<file path="src/rtl/axis_rr_arb_2to1_if.sv">
// Stream bundle for the 2:1 round-robin packet arbiter: two upstream ports,
// one downstream port, plus grant status.
interface axis_rr_arb_2to1_if #(
  parameter int WIDTH = 16
);
  logic [WIDTH-1:0] data_0;
  logic             valid_0;
  logic             last_0;
  logic             ready_0;

  logic [WIDTH-1:0] data_1;
  logic             valid_1;
  logic             last_1;
  logic             ready_1;

  logic [WIDTH-1:0] data;
  logic             valid;
  logic             last;
  logic             ready;

  logic             sel;
  logic             busy;

  // arbiter side
  modport slave (
    input  data_0, valid_0, last_0,
    output ready_0,
    input  data_1, valid_1, last_1,
    output ready_1,
    output data, valid, last,
    input  ready,
    output sel, busy
  );

  // environment side: upstream sources and downstream sink
  modport master (
    output data_0, valid_0, last_0,
    input  ready_0,
    output data_1, valid_1, last_1,
    input  ready_1,
    input  data, valid, last,
    output ready,
    input  sel, busy
  );
endinterface

</file>
<file path="src/rtl/axis_rr_arb_2to1.sv">
// 2:1 round-robin packet arbiter: a grant is held for a whole packet and
// handed over on the last beat without an idle cycle.
//
//   state  | meaning
//   IDLE   | no grant held; outputs quiet, waiting for any valid
//   GRANT0 | port 0 owns the output until it transfers a last beat
//   GRANT1 | port 1 owns the output until it transfers a last beat
module axis_rr_arb_2to1 #(
  parameter int WIDTH = 16
) (
  input  logic               clk,
  input  logic               rst,
  axis_rr_arb_2to1_if.slave  bus
);

  typedef enum logic [1:0] {
    IDLE   = 2'd0,
    GRANT0 = 2'd1,
    GRANT1 = 2'd2
  } state_t;

  state_t state_q, state_d;
  logic   ptr_q, ptr_d;

  always_ff @(posedge clk) begin
    if (rst) begin
      state_q <= IDLE;
      ptr_q   <= 1'b0;
    end else begin
      state_q <= state_d;
      ptr_q   <= ptr_d;
    end
  end

  always_comb begin
    state_d     = state_q;
    ptr_d       = ptr_q;
    bus.ready_0 = 1'b0;
    bus.ready_1 = 1'b0;
    bus.data    = {WIDTH{1'b0}};
    bus.valid   = 1'b0;
    bus.last    = 1'b0;
    bus.sel     = ptr_q;
    bus.busy    = 1'b0;

    unique case (state_q)
      IDLE: begin
        // ptr only breaks ties; it is not moved by the first grant
        if (bus.valid_0 && (!bus.valid_1 || !ptr_q)) begin
          state_d = GRANT0;
        end else if (bus.valid_1) begin
          state_d = GRANT1;
        end
      end

      GRANT0: begin
        bus.data    = bus.data_0;
        bus.valid   = bus.valid_0;
        bus.last    = bus.last_0;
        bus.ready_0 = bus.ready;
        bus.sel     = 1'b0;
        bus.busy    = 1'b1;
        if (bus.valid_0 && bus.ready && bus.last_0) begin
          ptr_d = 1'b1;
          if (bus.valid_1) begin
            state_d = GRANT1;
          end else if (bus.valid_0) begin
            state_d = GRANT0;
          end else begin
            state_d = IDLE;
          end
        end
      end

      GRANT1: begin
        bus.data    = bus.data_1;
        bus.valid   = bus.valid_1;
        bus.last    = bus.last_1;
        bus.ready_1 = bus.ready;
        bus.sel     = 1'b1;
        bus.busy    = 1'b1;
        if (bus.valid_1 && bus.ready && bus.last_1) begin
          ptr_d = 1'b0;
          if (bus.valid_0) begin
            state_d = GRANT0;
          end else if (bus.valid_1) begin
            state_d = GRANT1;
          end else begin
            state_d = IDLE;
          end
        end
      end

      default: begin
        state_d = IDLE;
      end
    endcase
  end

endmodule

</file>
<file path="src/flat_wrapper.sv">
// flat-port wrapper written by rule: the top's interface ports become plain ports
module axis_rr_arb_2to1_flat 
#(
  parameter int WIDTH = 16
)
  (clk, rst, bus_data_0, bus_valid_0, bus_last_0, bus_ready_0, bus_data_1, bus_valid_1, bus_last_1, bus_ready_1, bus_data, bus_valid, bus_last, bus_ready, bus_sel, bus_busy);
  axis_rr_arb_2to1_if #(.WIDTH(WIDTH)) bus_i ();
  input  logic clk;
  input  logic rst;
  input wire logic [$bits(bus_i.data_0)-1:0] bus_data_0;
  input wire logic [$bits(bus_i.valid_0)-1:0] bus_valid_0;
  input wire logic [$bits(bus_i.last_0)-1:0] bus_last_0;
  output wire logic [$bits(bus_i.ready_0)-1:0] bus_ready_0;
  input wire logic [$bits(bus_i.data_1)-1:0] bus_data_1;
  input wire logic [$bits(bus_i.valid_1)-1:0] bus_valid_1;
  input wire logic [$bits(bus_i.last_1)-1:0] bus_last_1;
  output wire logic [$bits(bus_i.ready_1)-1:0] bus_ready_1;
  output wire logic [$bits(bus_i.data)-1:0] bus_data;
  output wire logic [$bits(bus_i.valid)-1:0] bus_valid;
  output wire logic [$bits(bus_i.last)-1:0] bus_last;
  input wire logic [$bits(bus_i.ready)-1:0] bus_ready;
  output wire logic [$bits(bus_i.sel)-1:0] bus_sel;
  output wire logic [$bits(bus_i.busy)-1:0] bus_busy;
  assign bus_i.data_0 = bus_data_0;
  assign bus_i.valid_0 = bus_valid_0;
  assign bus_i.last_0 = bus_last_0;
  assign bus_ready_0 = bus_i.ready_0;
  assign bus_i.data_1 = bus_data_1;
  assign bus_i.valid_1 = bus_valid_1;
  assign bus_i.last_1 = bus_last_1;
  assign bus_ready_1 = bus_i.ready_1;
  assign bus_data = bus_i.data;
  assign bus_valid = bus_i.valid;
  assign bus_last = bus_i.last;
  assign bus_i.ready = bus_ready;
  assign bus_sel = bus_i.sel;
  assign bus_busy = bus_i.busy;
  axis_rr_arb_2to1 #(.WIDTH(WIDTH)) u_core (.clk(clk), .rst(rst), .bus(bus_i));
endmodule
</file>
<file path="config.mk">
export PLATFORM = ihp-sg13g2
export DESIGN_NAME = axis_rr_arb_2to1_flat
export DESIGN_NICKNAME = d
export VERILOG_FILES = /design/src/rtl/axis_rr_arb_2to1_if.sv /design/src/rtl/axis_rr_arb_2to1.sv /design/src/flat_wrapper.sv
export SDC_FILE = /design/constraint.sdc
export NUM_CORES = 1
export LEC_CHECK = 0
export BUFFER_PORTS_ARGS = -buffer_cell sg13g2_buf_2
export CORE_AREA = 25 25 88 91
export CTS_CLUSTER_DIAMETER = 50
export DETAILED_ROUTE_END_ITERATION = 10
export DIE_AREA = 0 0 113 116
export GPL_TIMING_DRIVEN = 0
export SLEW_MARGIN = 5
export SYNTH_ARGS = -nofsm -noshare
export SYNTH_HDL_FRONTEND = slang
export SYNTH_SLANG_ARGS = --single-unit
</file>
<file path="constraint.sdc">
create_clock -name clk -period 1.5 [get_ports clk]
set_input_delay 0.225 -clock clk [delete_from_list [all_inputs] [get_ports clk]]
set_output_delay 0.225 -clock clk [all_outputs]
set_load 0.05 [all_outputs]
</file>
<file path="ihp-sg13g2_excerpts/config.mk">
# Excerpt of ihp-sg13g2/config.mk
# The design's config.mk overrides what is set with ?=.
export DONT_USE_CELLS += \
sg13g2_lgcp_1 \
sg13g2_sighold \
sg13g2_slgcp_1 \
sg13g2_dfrbp_2
export CORE_MARGIN ?= 17.5
export PLACE_DENSITY ?= 0.65
export MIN_ROUTING_LAYER    ?= Metal2
export MAX_ROUTING_LAYER    ?= Metal5
</file>
<file path="ihp-sg13g2_excerpts/tech.lef">
# Excerpt of ihp-sg13g2/lef/sg13g2_tech.lef
LAYER Metal1
  TYPE ROUTING ;
  DIRECTION HORIZONTAL ;
  PITCH 0.42 ;
  WIDTH 0.16 ;
END Metal1
LAYER Metal2
  TYPE ROUTING ;
  DIRECTION VERTICAL ;
  PITCH 0.48 ;
  WIDTH 0.20 ;
END Metal2
LAYER Metal3
  TYPE ROUTING ;
  DIRECTION HORIZONTAL ;
  PITCH 0.42 ;
  WIDTH 0.20 ;
END Metal3
LAYER Metal4
  TYPE ROUTING ;
  DIRECTION VERTICAL ;
  PITCH 0.48 ;
  WIDTH 0.20 ;
END Metal4
LAYER Metal5
  TYPE ROUTING ;
  DIRECTION HORIZONTAL ;
  PITCH 0.42 ;
  WIDTH 0.20 ;
END Metal5
# Excerpt of ihp-sg13g2/lef/sg13g2_stdcell.lef
SITE CoreSite
  CLASS CORE ;
  SIZE 0.48 BY 3.78 ;
END CoreSite
</file>
<file path="ihp-sg13g2_excerpts/setRC.tcl">
# Excerpt of ihp-sg13g2/setRC.tcl
# kohm/um and pF/um, for estimates until the routed wires are extracted.
set_layer_rc -layer Metal2 -resistance 2.53519E-03 -capacitance 1.69121E-04
set_layer_rc -layer Metal3 -resistance 1.54329E-03 -capacitance 1.82832E-04
set_layer_rc -layer Metal4 -resistance 6.31424E-04 -capacitance 1.66454E-04
set_layer_rc -layer Metal5 -resistance 6.84051E-04 -capacitance 8.57431E-05
set_wire_rc -signal -resistance 2.07259E-03 -capacitance 1.73072E-04
set_wire_rc -clock -resistance 2.48603E-03 -capacitance 1.44812E-04
</file>
<file path="ihp-sg13g2_excerpts/cells.lib">
/* An excerpt, not the whole library; the values are those that the flow read. Cells: for some kinds
   of gate, the type with the most instances after synthesis of run 1. It also covers part of the
   worst setup path after synthesis of run 1. Some of that path's arcs have their delay table, with
   only the index points near the path's slews and loads. Of an arc's conditions, only those that
   set its delay on the path are kept. The other tables are samples, cut to their first index
   points. Everything else is left out. */
/* ihp-sg13g2/lib/sg13g2_stdcell_typ_1p20V_25C.lib */
library (sg13g2_stdcell_typ_1p20V_25C) {
  delay_model : table_lookup;
  capacitive_load_unit (1,pf);
  leakage_power_unit : "1pW";
  time_unit : "1ns";
  voltage_unit : "1V";
  input_threshold_pct_fall : 50;
  input_threshold_pct_rise : 50;
  nom_temperature : 25;
  nom_voltage : 1.2;
  output_threshold_pct_fall : 50;
  output_threshold_pct_rise : 50;
  slew_lower_threshold_pct_fall : 20;
  slew_lower_threshold_pct_rise : 20;
  slew_upper_threshold_pct_fall : 80;
  slew_upper_threshold_pct_rise : 80;
  operating_conditions (sg13g2_stdcell_typ_1p20V_25C) {
    process : 1;
    temperature : 25;
    voltage : 1.2;
  }
  power_lut_template (POWER_7x7ds1) {
    variable_1 : input_transition_time;
    variable_2 : total_output_net_capacitance;
  }
  lu_table_template (TIMING_DELAY_7x7ds1) {
    variable_1 : input_net_transition;
    variable_2 : total_output_net_capacitance;
  }
  power_lut_template (passive_POWER_7x1ds1) {
    variable_1 : input_transition_time;
  }
  cell (sg13g2_a22oi_1) {
    area : 10.8486;
    cell_leakage_power : 138.865;
    pin (Y) {
      direction : "output";
      function : "!((A1*A2)+(B1*B2))";
      internal_power () {
        related_pin : "B2";
        rise_power (POWER_7x7ds1) {
          index_1 ("0.0186, 0.0966");
          index_2 ("0.001, 0.0234, 0.039");
          values ( \
            "0.00281697, 0.00308297, 0.00307013", \
            "0.0025287, 0.00283682, 0.00290259" \
          );
        }
      }
    }
    pin (A1) {
      direction : "input";
      capacitance : 0.00310361;
    }
    pin (A2) {
      direction : "input";
      capacitance : 0.00309569;
    }
    pin (B1) {
      direction : "input";
      capacitance : 0.00303787;
    }
    pin (B2) {
      direction : "input";
      capacitance : 0.00301539;
    }
  }
  cell (sg13g2_buf_8) {
    area : 23.5872;
    cell_leakage_power : 692.69;
    pin (X) {
      direction : "output";
      function : "A";
      timing () {
        related_pin : "A";
        timing_sense : positive_unate;
        timing_type : combinational;
        cell_rise (TIMING_DELAY_7x7ds1) {
          index_1 ("0.0186, 0.0966, 0.174");
          index_2 ("0.001, 0.1872");
          values ( \
            "0.0558704, 0.128711", \
            "0.0936785, 0.167695", \
            "0.118276, 0.194256" \
          );
        }
      }
    }
    pin (A) {
      direction : "input";
      capacitance : 0.00856578;
    }
  }
  cell (sg13g2_dfrbpq_1) {
    area : 48.9888;
    cell_leakage_power : 510.516;
    pin (Q) {
      direction : "output";
      function : "IQ";
      timing () {
        related_pin : "CLK";
        timing_sense : non_unate;
        timing_type : rising_edge;
        cell_rise (TIMING_DELAY_7x7ds1) {
          index_1 ("0.0186, 0.0966, 0.174");
          index_2 ("0.001, 0.0234");
          values ( \
            "0.156312, 0.221556", \
            "0.193883, 0.259702", \
            "0.219552, 0.28525" \
          );
        }
      }
    }
    pin (CLK) {
      direction : "input";
      capacitance : 0.00276968;
      internal_power () {
        rise_power (passive_POWER_7x1ds1) {
          index_1 ("0.0186, 0.0966, 0.174");
          values ( \
            "0.0110468, 0.0106605, 0.0106869" \
          );
        }
      }
    }
    pin (D) {
      direction : "input";
      capacitance : 0.00141962;
    }
    pin (RESET_B) {
      direction : "input";
      capacitance : 0.00508666;
    }
    ff (IQ,IQN) {
      clear : "RESET_B'";
      clocked_on : "CLK";
      next_state : "D";
    }
  }
  cell (sg13g2_inv_1) {
    area : 5.4432;
    cell_leakage_power : 63.0032;
    pin (Y) {
      direction : "output";
      function : "!(A)";
    }
    pin (A) {
      direction : "input";
      capacitance : 0.00286745;
    }
  }
  cell (sg13g2_nand2_1) {
    area : 7.2576;
    pin (Y) {
      direction : "output";
      function : "!(A*B)";
      timing () {
        related_pin : "B";
        timing_sense : negative_unate;
        timing_type : combinational;
        cell_fall (TIMING_DELAY_7x7ds1) {
          index_1 ("0.0186, 0.0966, 0.174");
          index_2 ("0.001, 0.0234, 0.039");
          values ( \
            "0.0350609, 0.128175, 0.191859", \
            "0.0596944, 0.16506, 0.229528", \
            "0.0739712, 0.196359, 0.264002" \
          );
        }
      }
    }
    pin (A) {
      direction : "input";
      capacitance : 0.00288593;
    }
    pin (B) {
      direction : "input";
      capacitance : 0.00297812;
    }
  }
  cell (sg13g2_nor2b_2) {
    area : 12.7008;
    pin (Y) {
      direction : "output";
      function : "!(A+!B_N)";
      timing () {
        related_pin : "B_N";
        timing_sense : positive_unate;
        timing_type : combinational;
        cell_rise (TIMING_DELAY_7x7ds1) {
          index_1 ("0.0186, 0.0966");
          index_2 ("0.001, 0.0468");
          values ( \
            "0.0785573, 0.213982", \
            "0.116584, 0.252127" \
          );
        }
      }
    }
    pin (A) {
      direction : "input";
      capacitance : 0.00567165;
    }
    pin (B_N) {
      direction : "input";
      capacitance : 0.00268047;
    }
  }
  cell (sg13g2_o21ai_1) {
    area : 9.072;
    cell_leakage_power : 126.64;
    pin (Y) {
      direction : "output";
      function : "!((A1+A2)*B1)";
      timing () {
        related_pin : "B1";
        timing_sense : negative_unate;
        timing_type : combinational;
        when : "(!A1 * A2)";
        cell_rise (TIMING_DELAY_7x7ds1) {
          index_1 ("0.0186, 0.0966");
          index_2 ("0.0234, 0.039, 0.0648");
          values ( \
            "0.103863, 0.156151, 0.242507", \
            "0.147256, 0.200681, 0.287231" \
          );
        }
      }
    }
    pin (A1) {
      direction : "input";
      capacitance : 0.00337155;
    }
    pin (A2) {
      direction : "input";
      capacitance : 0.0033406;
    }
    pin (B1) {
      direction : "input";
      capacitance : 0.00320963;
    }
  }
}
</file>
# Yosys cells after proc, flatten, opt, wreduce, memory -nomap -nowiden
# Cells that the tools add are included.
# totals
regBits	3
input_bits	39
word_cells	39
# op_classes
n_mux	19
n_eq_ne	5
n_reduce_logical	13
# ops
cell	count
$pmux W16 S2	1
$mux W2	7
$pmux W1 S2	4
$mux W1	6
$pmux W2 S3	1
$reduce_and A3 Y1	2
$logic_and A1 B1 Y1	5
$ne A2 B1 Y1 const B	2
$ne A3 B2 Y1 const B	1
$eq A2 B1 Y1 const B	1
$eq A2 B2 Y1 const B	1
$logic_not A1 Y1	2
$logic_not A2 Y1	1
$reduce_bool A2 Y1	1
$reduce_or A2 Y1	1
$logic_or A1 B1 Y1	1

# Longest topological paths before layout
# Gate-level depths: netlist of run 1.
# depth
word_depth	5
mapped_depth	5

# Worst setup path after synthesis of run 1
# No wires, ideal clock.
# synth_path
kind	reg-to-output
from	reg u_core.state_q[1]
to	out bus_last
path_slack_ps	514
t_required_ps	1275
arrival_time_ps	761
path_stages_with_launch	6
path_cell_list	dfrbpq_1 > buf_8 > nor2b_2 > buf_8 > nand2_1 > o21ai_1
# synth_via
elab_chain_len	2
word_cells_on_any_way	3
cone_classes	eq/ne: 2; mux: 1
# synth_lines
item	line_no	source
start: declaration	axis_rr_arb_2to1.sv:22	state_t state_q, state_d;
start signal: assignment	axis_rr_arb_2to1.sv:30	state_q <= state_d;
$eq A2 B2 Y1 / $eq A2 B1 Y1 (equally long branches)	axis_rr_arb_2to1.sv:46	unique case (state_q)
$pmux W1 S2 *	axis_rr_arb_2to1.sv:46	
end: declaration	flat_wrapper.sv:20	output wire logic [$bits(bus_i.last)-1:0] bus_last;
# Every way passes the cells marked *; elsewhere a longest branch is shown, timed or not.

# Worst setup path after layout of run 1
# Same ends and word-level chain as after synthesis.

# Cells and area after synthesis of run 1, for the excerpt's cell types
# synth_cells_by_type
lib_cell	count	area_um2
inv_1	19	103.4
a22oi_1	18	195.3
o21ai_1	4	36.3
dfrbpq_1	3	147.0
buf_8	3	70.8
nand2_1	2	14.5
nor2b_2	1	12.7
other types (14)	29	321.1
all cells	79	901.1

# Cell delays on the worst setup path before layout of run 1
# No wires, ideal clock.
# synth_launch
kind	reg-to-output
launch_clk_at_ns	0.0000
# synth_arcs
lib_cell	pins	edge_in_out	input_slew_ns	load_cap_pF	arc_delay_ns
dfrbpq_1	CLK -> Q	rise -> rise	0.0000	0.0145	0.1865
buf_8	A -> X	rise -> rise	0.0688	0.0289	0.0912
nor2b_2	B_N -> Y	rise -> rise	0.0300	0.0174	0.1327
buf_8	A -> X	rise -> rise	0.0895	0.0302	0.1018
nand2_1	B -> Y	rise -> fall	0.0315	0.0031	0.0482
o21ai_1	B1 -> Y	fall -> rise	0.0314	0.0500	0.2003
# synth_capture
arrival_time_ns	0.7607
t_required_ns	1.2750
path_slack_ns	0.5143

==> results of run 1 <==
-- cells in the final DEF (no fill, tap or decap), types with 2 or more instances in the layout --
master	count
or2_1	2
nor2_1	2
nor2b_1	3
buf_1	3
a21o_1	3
and2_1	2
nand2_1	2
a21oi_1	5
o21ai_1	4
buf_8	4
nand4_1	3
buf_4	5
a22oi_1	18
tiehi	3
buf_2	62
dfrbpq_1	3
nand3_1	2
inv_1	19
-- final timing paths --
path | start | end | slack [ns] | cells past startpoint
min reg2reg | u_core.ptr_q | u_core.ptr_q | 0.38 | 2
max reg2reg | u_core.state_q[0] | u_core.state_q[1] | 0.48 | 6
min | rst | u_core.ptr_q | 0.23 | 2
max | u_core.state_q[1] | bus_last | 0.09 | 8
-- state kept, by name, indices dropped and copies added (netlist names) --
register and count:
u_core.state_q 2, u_core.ptr_q 1
-- cell families after synthesis --
| group | after synthesis | share of synthesized area (%) |
|---|---|---|
| AO/OA/AOI/OAI | 31 | 36.6 |
| buffers and inverters | 25 | 26.4 |
| other | 1 | 0.805 |
| flip-flops | 3 | 16.3 |
| AND/OR/NAND/NOR | 19 | 19.9 |
-- metrics by stage --
stage               setup WS [ns]  std cells  hold slack, ns  total power [uW]
global placement            0.479        141           0.360               501
CTS                        0.0176        151           0.235               587
global route             0.000704        151           0.239               635
detailed placement         0.0326        147           0.370               518
finish                     0.0870        151           0.232               597
floorplan                   0.514         81           0.278               385
-- power breakdown --
part	internal, uW	total (uW)	switching, uW
Combinational	158	401	242
Sequential	122	129	7.80
Clock	41.0	66.8	25.7
Total	321	597	276
-- cells in the mapped netlist --
cell type and number:
buf_16 1, tiehi 1, a21oi_1 5, inv_1 19, dfrbpq_1 3, nor2b_1 3
nor2_1 2, nor2b_2 1, a21o_1 3, buf_2 2, a221oi_1 1, nand4_1 3
nand3b_1 1, or2_1 2, nand2_1 2, nor2_2 1, o21ai_1 4, buf_8 3
nand3_1 2, and2_1 2, a22oi_1 18
-- metal layers --
metal | up-vias | global-route usage (%) | part of all wire, %
Metal4 | 0 | 0 | 1.2
Metal3 | 17 | 7.08 | 49
Metal1 | 418 | - | -
Metal2 | 363 | 9.74 | 50
Metal5 | - | 0 | 0
-- layout make-up --
cell class	count	share of cell area [%]
Timing Repair Buffer	66	40.0
Tie cell	3	1.37
Inverter	19	6.64
Multi-Input combinational cell	50	32.2
Buffer	6	8.47
Clock inverter	1	0.343
Sequential cell	3	9.27
Clock buffer	3	1.72
-- worst max-delay path: stages, from the launching register on --
cell	delay, ns
dfrbpq_1	0.20
buf_8	0.09
buf_2	0.11
nor2b_2	0.16
buf_8	0.10
buf_4	0.11
nand2_1	0.06
o21ai_1	0.04
buf_2	0.17
==> impl_metrics.yaml, run 1 <==
status:
  status: "complete, no violations"
die:
  floorplan.rows: 17
  design.portCount: 61
  design.die.area_sq_um: 13100
  fp.coreArea_sq_um: 4010
  die_width_um: 113
  die_height_um: 116
  tapCellCount: 0
  floorplan.initialDensity_pct: 22.5
global_routing:
  antenna_found_initial: 0
  grt_overflow_total: 0
  gr-usage-all-layers_pct: 4.15
  first_global_vias: 835
  first_pass_grt_wire_length_um: 5830
  grt_start_max_net_pins: 9
clock_network:
  cts_stage_hold_buffer_count: 0
  clk_transition_reported_paths_ns: 0.03
  post_cts_resized: 3
  cts_root_buf: "buf_2"
  cts_post_setup_buffers_inserted: 0
  numClockSinks: 3
  tritoncts: "done"
  numCtsBuffers: 3
  cts.htree.levels: 1
  ctsLongestPathBuffers: 2
  clk_latency_ns: 0.13
worst_setup_path:
  critical_path.endpoint_type: "output port"
  cp_max_fo: 8
  cp.arrival_ns: 1.19
  required_ns: 1.27
  startpoint_type: "register"
  timing.setup.critical_path_class: "reg2out"
sta:
  hold_viol_final: 0
  fanout_violations: 0
  tmin_final_ns: 1.41
  final.setup.tns_ns: 0
  report.final.slew_viol_count: 0
  achievable-frequency_mhz: 708
  setup_viol_count_final: 0
  rsz0062_at_grt: "no"
  timing.max_slew.rel_slack_pct: 93.5
  final.setup_skew_ns: 0.00303
  finalCritPeriodShare_pct: 94.2
  max_slew.worst_pin.slew_ns: 0.163
route:
  routed_wire_length_per_instance_um: 26.7
  dr_wl_metal4_um: 48
  vias: 798
  detailed_route_wl_um: 4040
  drt-pass1-iter-count: 4
  wl_metal2_um: 2020
  route.antenna.remaining_nets: 0
  detailroute.wirelength.metal3_um: 1970
  drt_iter0_markers: 66
  drc: 0
  ratio_of_routed_vias_to_standard_cells: 5.28
final_layout:
  regArea_sq_um: 147
  final_net_count: 191
  post-route-util_pct: 39.5
  final_layout_size_suffix_gt1_share_pct: 49.7
  fillCellCount: 289
  multiInputGateArea_sq_um: 510
  area.growth.synth_to_final_pct: 75.9
  layout.cell_area.non_filler_sq_um: 1590
  antennaDiodeCount: 0
synth:
  post_synth_main_area_contributors: "a22oi_1 (22%), dfrbpq_1 (16%), inv_1 (11%), buf_8 (7.9%), a21oi_1 (5.0%)"
  gate_count_of_the_mapped_netlist: 79
  synth-seq-cells: 3
  synthDominantCellAreaShare_pct: 21.7
  syn-cell-area_sq_um: 902
  netlist.top_cell.by_area: "a22oi_1"
  synth_seq_area_share_pct: 16.3
  synth_cell_types: 21
  synthesis.area_per_instance_sq_um: 11.4
  ys_warn_count: 1
placed_design:
  dpl-instance-area_sq_um: 1500
  hpwl_um: 3610
  io_buffers: 60
  globalplace.congestion: 0.615
power_and_ir_drop:
  power_leakage_uw: 0.159
  vdd.ir_drop.worst_mv: 4.91
  power-per-cell-area_nw_per_um2: 376
run:
  cap_violations: 0
hold_path:
  min-delay-path-class: "in2reg"
Power figures use the tool's default switching activity.
==> run 2: changes to the inputs <==
--- a/config.mk
+++ b/config.mk
@@ -5,11 +5,12 @@
 export SDC_FILE = /design/constraint.sdc
 export NUM_CORES = 1
 export LEC_CHECK = 0
-export BUFFER_PORTS_ARGS = -buffer_cell sg13g2_buf_2
+export BUFFER_PORTS_ARGS = -buffer_cell sg13g2_buf_4
 export CORE_AREA = 25 25 88 91
 export CTS_CLUSTER_DIAMETER = 50
 export DETAILED_ROUTE_END_ITERATION = 10
 export DIE_AREA = 0 0 113 116
+export GPL_ROUTABILITY_DRIVEN = 0
 export GPL_TIMING_DRIVEN = 0
 export SLEW_MARGIN = 5
 export SYNTH_ARGS = -nofsm -noshare
==> run 2 against run 1 <==
Net effect:
- global-route usage is essentially flat
- first-iteration DRC count shrank 35%
- non-clock buffer count is the same
- design area grew 18%
- critical path depth is the same
- flip-flop and latch count is the same
- highest routed layer unchanged
==> impl_metrics.yaml, run 2 (same netlist as run 1, synthesis figures left out) <==
worst_setup_path:
  cp_slowest_stage_delay_ns: 0.20
  startpoint_type: "register"
  required_ns: 1.27
  critical_path.endpoint_type: "output port"
  r2r_slack_ns: 0.55
  cp.arrival_ns: 1.16
  timing.reg2reg.worst_path_depth: 6
  crit_path_top_delay_cell: "dfrbpq_2"
  crit_path_cell_trace: "buf_8 > buf_2 > nor2b_2 > buf_8 > buf_2 > a22oi_1 > inv_1 > buf_4"
  cp_max_fo: 8
  timing.setup.critical_path_class: "reg2out"
  reg2reg_to: "u_core.state_q[1]"
  reg2reg_from: "u_core.state_q[0]"
route:
  detailroute.wirelength.metal3_um: 2040
  routed_wire_length_per_instance_um: 26.7
  drc: 0
  detailed_route_wl_um: 4030
  dr_wl_metal4_um: 51
  ratio_of_routed_vias_to_standard_cells: 5.01
  drt-pass1-iter-count: 4
  drt_iter0_markers: 43
  vias: 756
  route.antenna.remaining_nets: 0
  wl_metal2_um: 1940
hold_path:
  hold_start: "rst"
  min-delay-path-class: "in2reg"
  holdPathEnd: "u_core.ptr_q"
  min_delay_path_depth: 2
power_and_ir_drop:
  fin_total_pwr_uw: 639
  power-per-cell-area_nw_per_um2: 340
  power_leakage_uw: 0.150
  vdd.ir_drop.worst_mv: 4.00
clock_network:
  clk_transition_reported_paths_ns: 0.03
  ctsLongestPathBuffers: 2
  post_cts_resized: 3
  numClockSinks: 3
  cts_post_setup_buffers_inserted: 0
  numCtsBuffers: 3
  clk_latency_ns: 0.13
  cts.htree.levels: 1
  cts_root_buf: "buf_2"
  cts_stage_hold_buffer_count: 0
  tritoncts: "done"
sta:
  final.setup_skew_ns: 0.00339
  fin_worst_hold_slack_ns: 0.232
  fin_ws_ns: 0.115
  report.final.slew_viol_count: 0
  tmin_final_ns: 1.39
  achievable-frequency_mhz: 722
  finalCritPeriodShare_pct: 92.3
  setup_viol_count_final: 0
  final.setup.tns_ns: 0
  rsz0062_at_grt: "no"
  timing.max_slew.rel_slack_pct: 93.4
  hold_viol_final: 0
  max_slew.worst_pin.slew_ns: 0.165
  fanout_violations: 0
final_layout:
  antennaDiodeCount: 0
  post-route-util_pct: 46.8
  final_net_count: 191
  final_layout_size_suffix_gt1_share_pct: 50.3
  largest_register: "u_core.state_q"
  largest_register_ffs: 2
  fillCellCount: 266
  commonest_non_fill_non_tap_cell_in_the_layout: "buf_4"
  most-common-layout-cells: "buf_4 (61), inv_1 (20), a22oi_1 (18)"
  area.growth.synth_to_final_pct: 108
  reg.largest.list: "u_core.state_q (2), u_core.ptr_q (1)"
global_routing:
  gr-usage-all-layers_pct: 4.19
  antenna_found_initial: 0
  grt_start_max_net_pins: 9
  first_global_vias: 788
  first_pass_grt_wire_length_um: 5770
  grt_overflow_total: 0
die:
  design.die.area_sq_um: 13100
  die_width_um: 113
  floorplan.initialDensity_pct: 22.5
  floorplan.rows: 17
  tapCellCount: 0
  fp.coreArea_sq_um: 4010
  die_height_um: 116
  design.portCount: 61
placed_design:
  io_buffers: 60
  hpwl_um: 3700
  detailedPlace.worstSlack_ns: 0.0737
status:
  status: "complete, no violations"
run:
  cap_violations: 0
[run 2: stage by stage]
stage	cell area (sq um)	std cells
floorplan	916	81
global placement	1790	141
detailed placement	1830	147
CTS	1870	151
global route	1880	151
finish	1880	151
[run 2: cell type report]
class / instances / area (sq um) / share of cell area [%]
Buffer: 6 / 134 / 7.15
Clock buffer: 3 / 27.2 / 1.45
Clock inverter: 1 / 5.44 / 0.290
Inverter: 19 / 103 / 5.51
Multi-Input combinational cell: 50 / 510 / 27.1
Sequential cell: 3 / 149 / 7.92
Tie cell: 3 / 21.8 / 1.16
Timing Repair Buffer: 66 / 927 / 49.4
[run 2: worst max-delay path by stage]
stage               slack [ns]            to  depth (start not counted)               from
floorplan                 0.51      bus_last                          5  u_core.state_q[1]
global placement          0.48      bus_last                          6  u_core.state_q[1]
detailed placement        0.07  bus_data[10]                          8  u_core.state_q[1]
CTS                       0.04  bus_data[10]                          8  u_core.state_q[1]
global route              0.02   bus_data[1]                          8  u_core.state_q[1]
finish                    0.11   bus_data[6]                          8  u_core.state_q[1]
[run 2: critical path: cells and delay by family, from the launching register on]
family / cells / cell delay (ns)
buffers and inverters: 6 / 0.57
DFF: 1 / 0.20
and+or+nand+nor: 1 / 0.16
AOI/OAI and AO/OA: 1 / 0.10
[run 2: layer usage]
metal | vias up | track usage, % | share of wire [%]
Metal1 | 414 | - | -
Metal2 | 336 | 9.60 | 48
Metal3 | 6 | 7.33 | 51
Metal4 | 0 | 0 | 1.3
Metal5 | - | 0 | 0
[run 2: power by group]
part | switching, uW | internal, uW
logic | 241 | 202
registers | 7.81 | 122
clock network | 23.6 | 40.9
==> run 3: changes to the inputs <==
--- a/config.mk
+++ b/config.mk
@@ -12,6 +12,7 @@
 export DIE_AREA = 0 0 113 116
 export GPL_ROUTABILITY_DRIVEN = 0
 export GPL_TIMING_DRIVEN = 0
+export REMOVE_ABC_BUFFERS = 1
 export SLEW_MARGIN = 5
 export SYNTH_ARGS = -nofsm -noshare
 export SYNTH_HDL_FRONTEND = slang
==> run 3 against run 2 <==
Net effect:
- design area down 7.0%
- sequential share of layout area is 0.49 points higher
- wire length is 0.20% higher
- non-clock buffer count is 4 lower
- final cell count shrank 2.6%
- core utilization fell by 3.3 points
- combinational power down 8.3%
- worst setup slack better by 0.040 ns
- global-route usage up 0.14 points
- clock skew down 0.0018 ns
- highest routed layer unchanged
==> impl_metrics.yaml, run 3 (same netlist as run 1, synthesis figures left out) <==
status:
  status: "complete, no violations"
worst_setup_path:
  startpoint_type: "register"
  reg2reg_from: "u_core.state_q[1]"
  cp.arrival_ns: 1.12
  timing.reg2reg.worst_path_depth: 6
  reg2reg_to: "u_core.state_q[0]"
  timing.critical_path.from: "u_core.state_q[1]"
  setup.worst_path.end: "bus_data[8]"
  r2r_slack_ns: 0.46
  required_ns: 1.27
  cp_max_fo: 8
  timing.setup.critical_path_class: "reg2out"
  critical_path.endpoint_type: "output port"
hold_path:
  min-delay-path-class: "in2reg"
placed_design:
  dpl-instance-area_sq_um: 1710
  place.detailed.instances: 143
  hpwl_um: 3650
  io_buffers: 60
final_layout:
  reg.largest.list: "u_core.state_q (2), u_core.ptr_q (1)"
  final_net_count: 187
  final_layout_size_suffix_gt1_share_pct: 45.6
  antennaDiodeCount: 0
  largest_register: "u_core.state_q"
  layout.cell_area.non_filler_sq_um: 1750
  layout.cells.non_filler: 147
  area.growth.synth_to_final_pct: 93.8
  most-common-layout-cells: "buf_4 (60), inv_1 (20), a22oi_1 (18)"
  largest_register_ffs: 2
  commonest_non_fill_non_tap_cell_in_the_layout: "buf_4"
route:
  drt_iter0_markers: 45
  route.antenna.remaining_nets: 0
  detailed_route_wl_um: 4040
  ratio_of_routed_vias_to_standard_cells: 5.03
  vias: 739
  routed_wire_length_per_instance_um: 27.5
  drt-pass1-iter-count: 4
  drc: 0
global_routing:
  grt_start_max_net_pins: 9
  grt_overflow_total: 0
  gr-usage-all-layers_pct: 4.33
  first_pass_grt_wire_length_um: 5880
  first_global_vias: 763
  antenna_found_initial: 0
clock_network:
  tritoncts: "done"
  cts_post_setup_buffers_inserted: 0
  cts.htree.levels: 1
  clk_latency_ns: 0.13
  clk_transition_reported_paths_ns: 0.03
  ctsLongestPathBuffers: 2
  cts_root_buf: "buf_2"
  numClockSinks: 3
  numCtsBuffers: 3
sta:
  rsz0062_at_grt: "no"
  report.final.slew_viol_count: 0
  fanout_violations: 0
  fin_worst_hold_slack_ns: 0.225
  timing.max_slew.rel_slack_pct: 93.7
  max_slew.worst_pin.slew_ns: 0.157
  tmin_final_ns: 1.35
  finalCritPeriodShare_pct: 89.7
  final.setup_skew_ns: 0.00162
  achievable-frequency_mhz: 743
  setup_viol_count_final: 0
  hold_viol_final: 0
  final.setup.tns_ns: 0
power_and_ir_drop:
  p_seq_share_pct: 21.5
  power_switching_uw: 269
  power-per-cell-area_nw_per_um2: 344
  pwr-share-clk_pct: 11.0
  power_leakage_uw: 0.154
  fin_total_pwr_uw: 602
  cell_internal_pwr_uw: 332
  combPwrFrac_pct: 67.6
  switching_share_pct: 44.7
  vdd.ir_drop.worst_mv: 3.59
die:
  design.portCount: 61
  floorplan.rows: 17
  fp.coreArea_sq_um: 4010
  floorplan.initialDensity_pct: 22.5
  die_width_um: 113
  die_height_um: 116
  tapCellCount: 0
  design.die.area_sq_um: 13100
run:
  cap_violations: 0
run 3: how the worst min path moves through the flow:
stage | from | endpoint | slack [ns] | depth (start not counted)
finish | rst | u_core.ptr_q | 0.22 | 2
global route | rst | u_core.ptr_q | 0.22 | 2
CTS | rst | u_core.ptr_q | 0.22 | 2
detailed placement | u_core.state_q[1] | u_core.ptr_q | 0.37 | 2
global placement | u_core.ptr_q | u_core.ptr_q | 0.36 | 2
floorplan | rst | u_core.ptr_q | 0.28 | 1
run 3: area by class of cell:
type,instances,area [sq um]
Fill cell,271,2260
Tie cell,3,21.8
Clock buffer,3,27.2
Multi-Input combinational cell,50,510
Clock inverter,1,5.44
Timing Repair Buffer,68,933
Sequential cell,3,147
Inverter,19,103
run 3: power by group through the flow:
stage                     clock [uW]  sequential (uW)  combinational, uW
after floorplan                    0              133                213
after global placement             0              138                383
after detailed placement           0              130                407
after CTS                       68.2              129                408
after global routing            76.6              131                435
final                           66.0              129                407
run 3: per-layer routing:
metal / GRT usage [%] / vias to the layer above / wire (um)
Metal4: 0 / 0 / 167
Metal1: - / 409 / -
Metal2: 13.5 / 320 / 2670
Metal5: 0 / - / 0
Metal3: 4.73 / 10 / 1210
run 3: critical path, cell delays in order (launching register included):
cell	delay, ns
dfrbpq_1	0.20
buf_1	0.18
nor2_2	0.06
buf_1	0.13
buf_2	0.14
a22oi_1	0.11
inv_1	0.06
buf_4	0.11
run 3: through the flow:
stage | util (%) | setup slack, ns
floorplan | - | 0.399
global placement | 41.2 | 0.235
detailed placement | 42.7 | 0.249
CTS | 43.5 | 0.0984
global route | 43.6 | 0.0307
finish | 43.6 | 0.155
run 3: timing repair:
action,CTS,global route
hold buffers,0,0
endpoints found under the setup margin,0,6
resized for setup,0,2
endpoints found under the hold margin,0,0
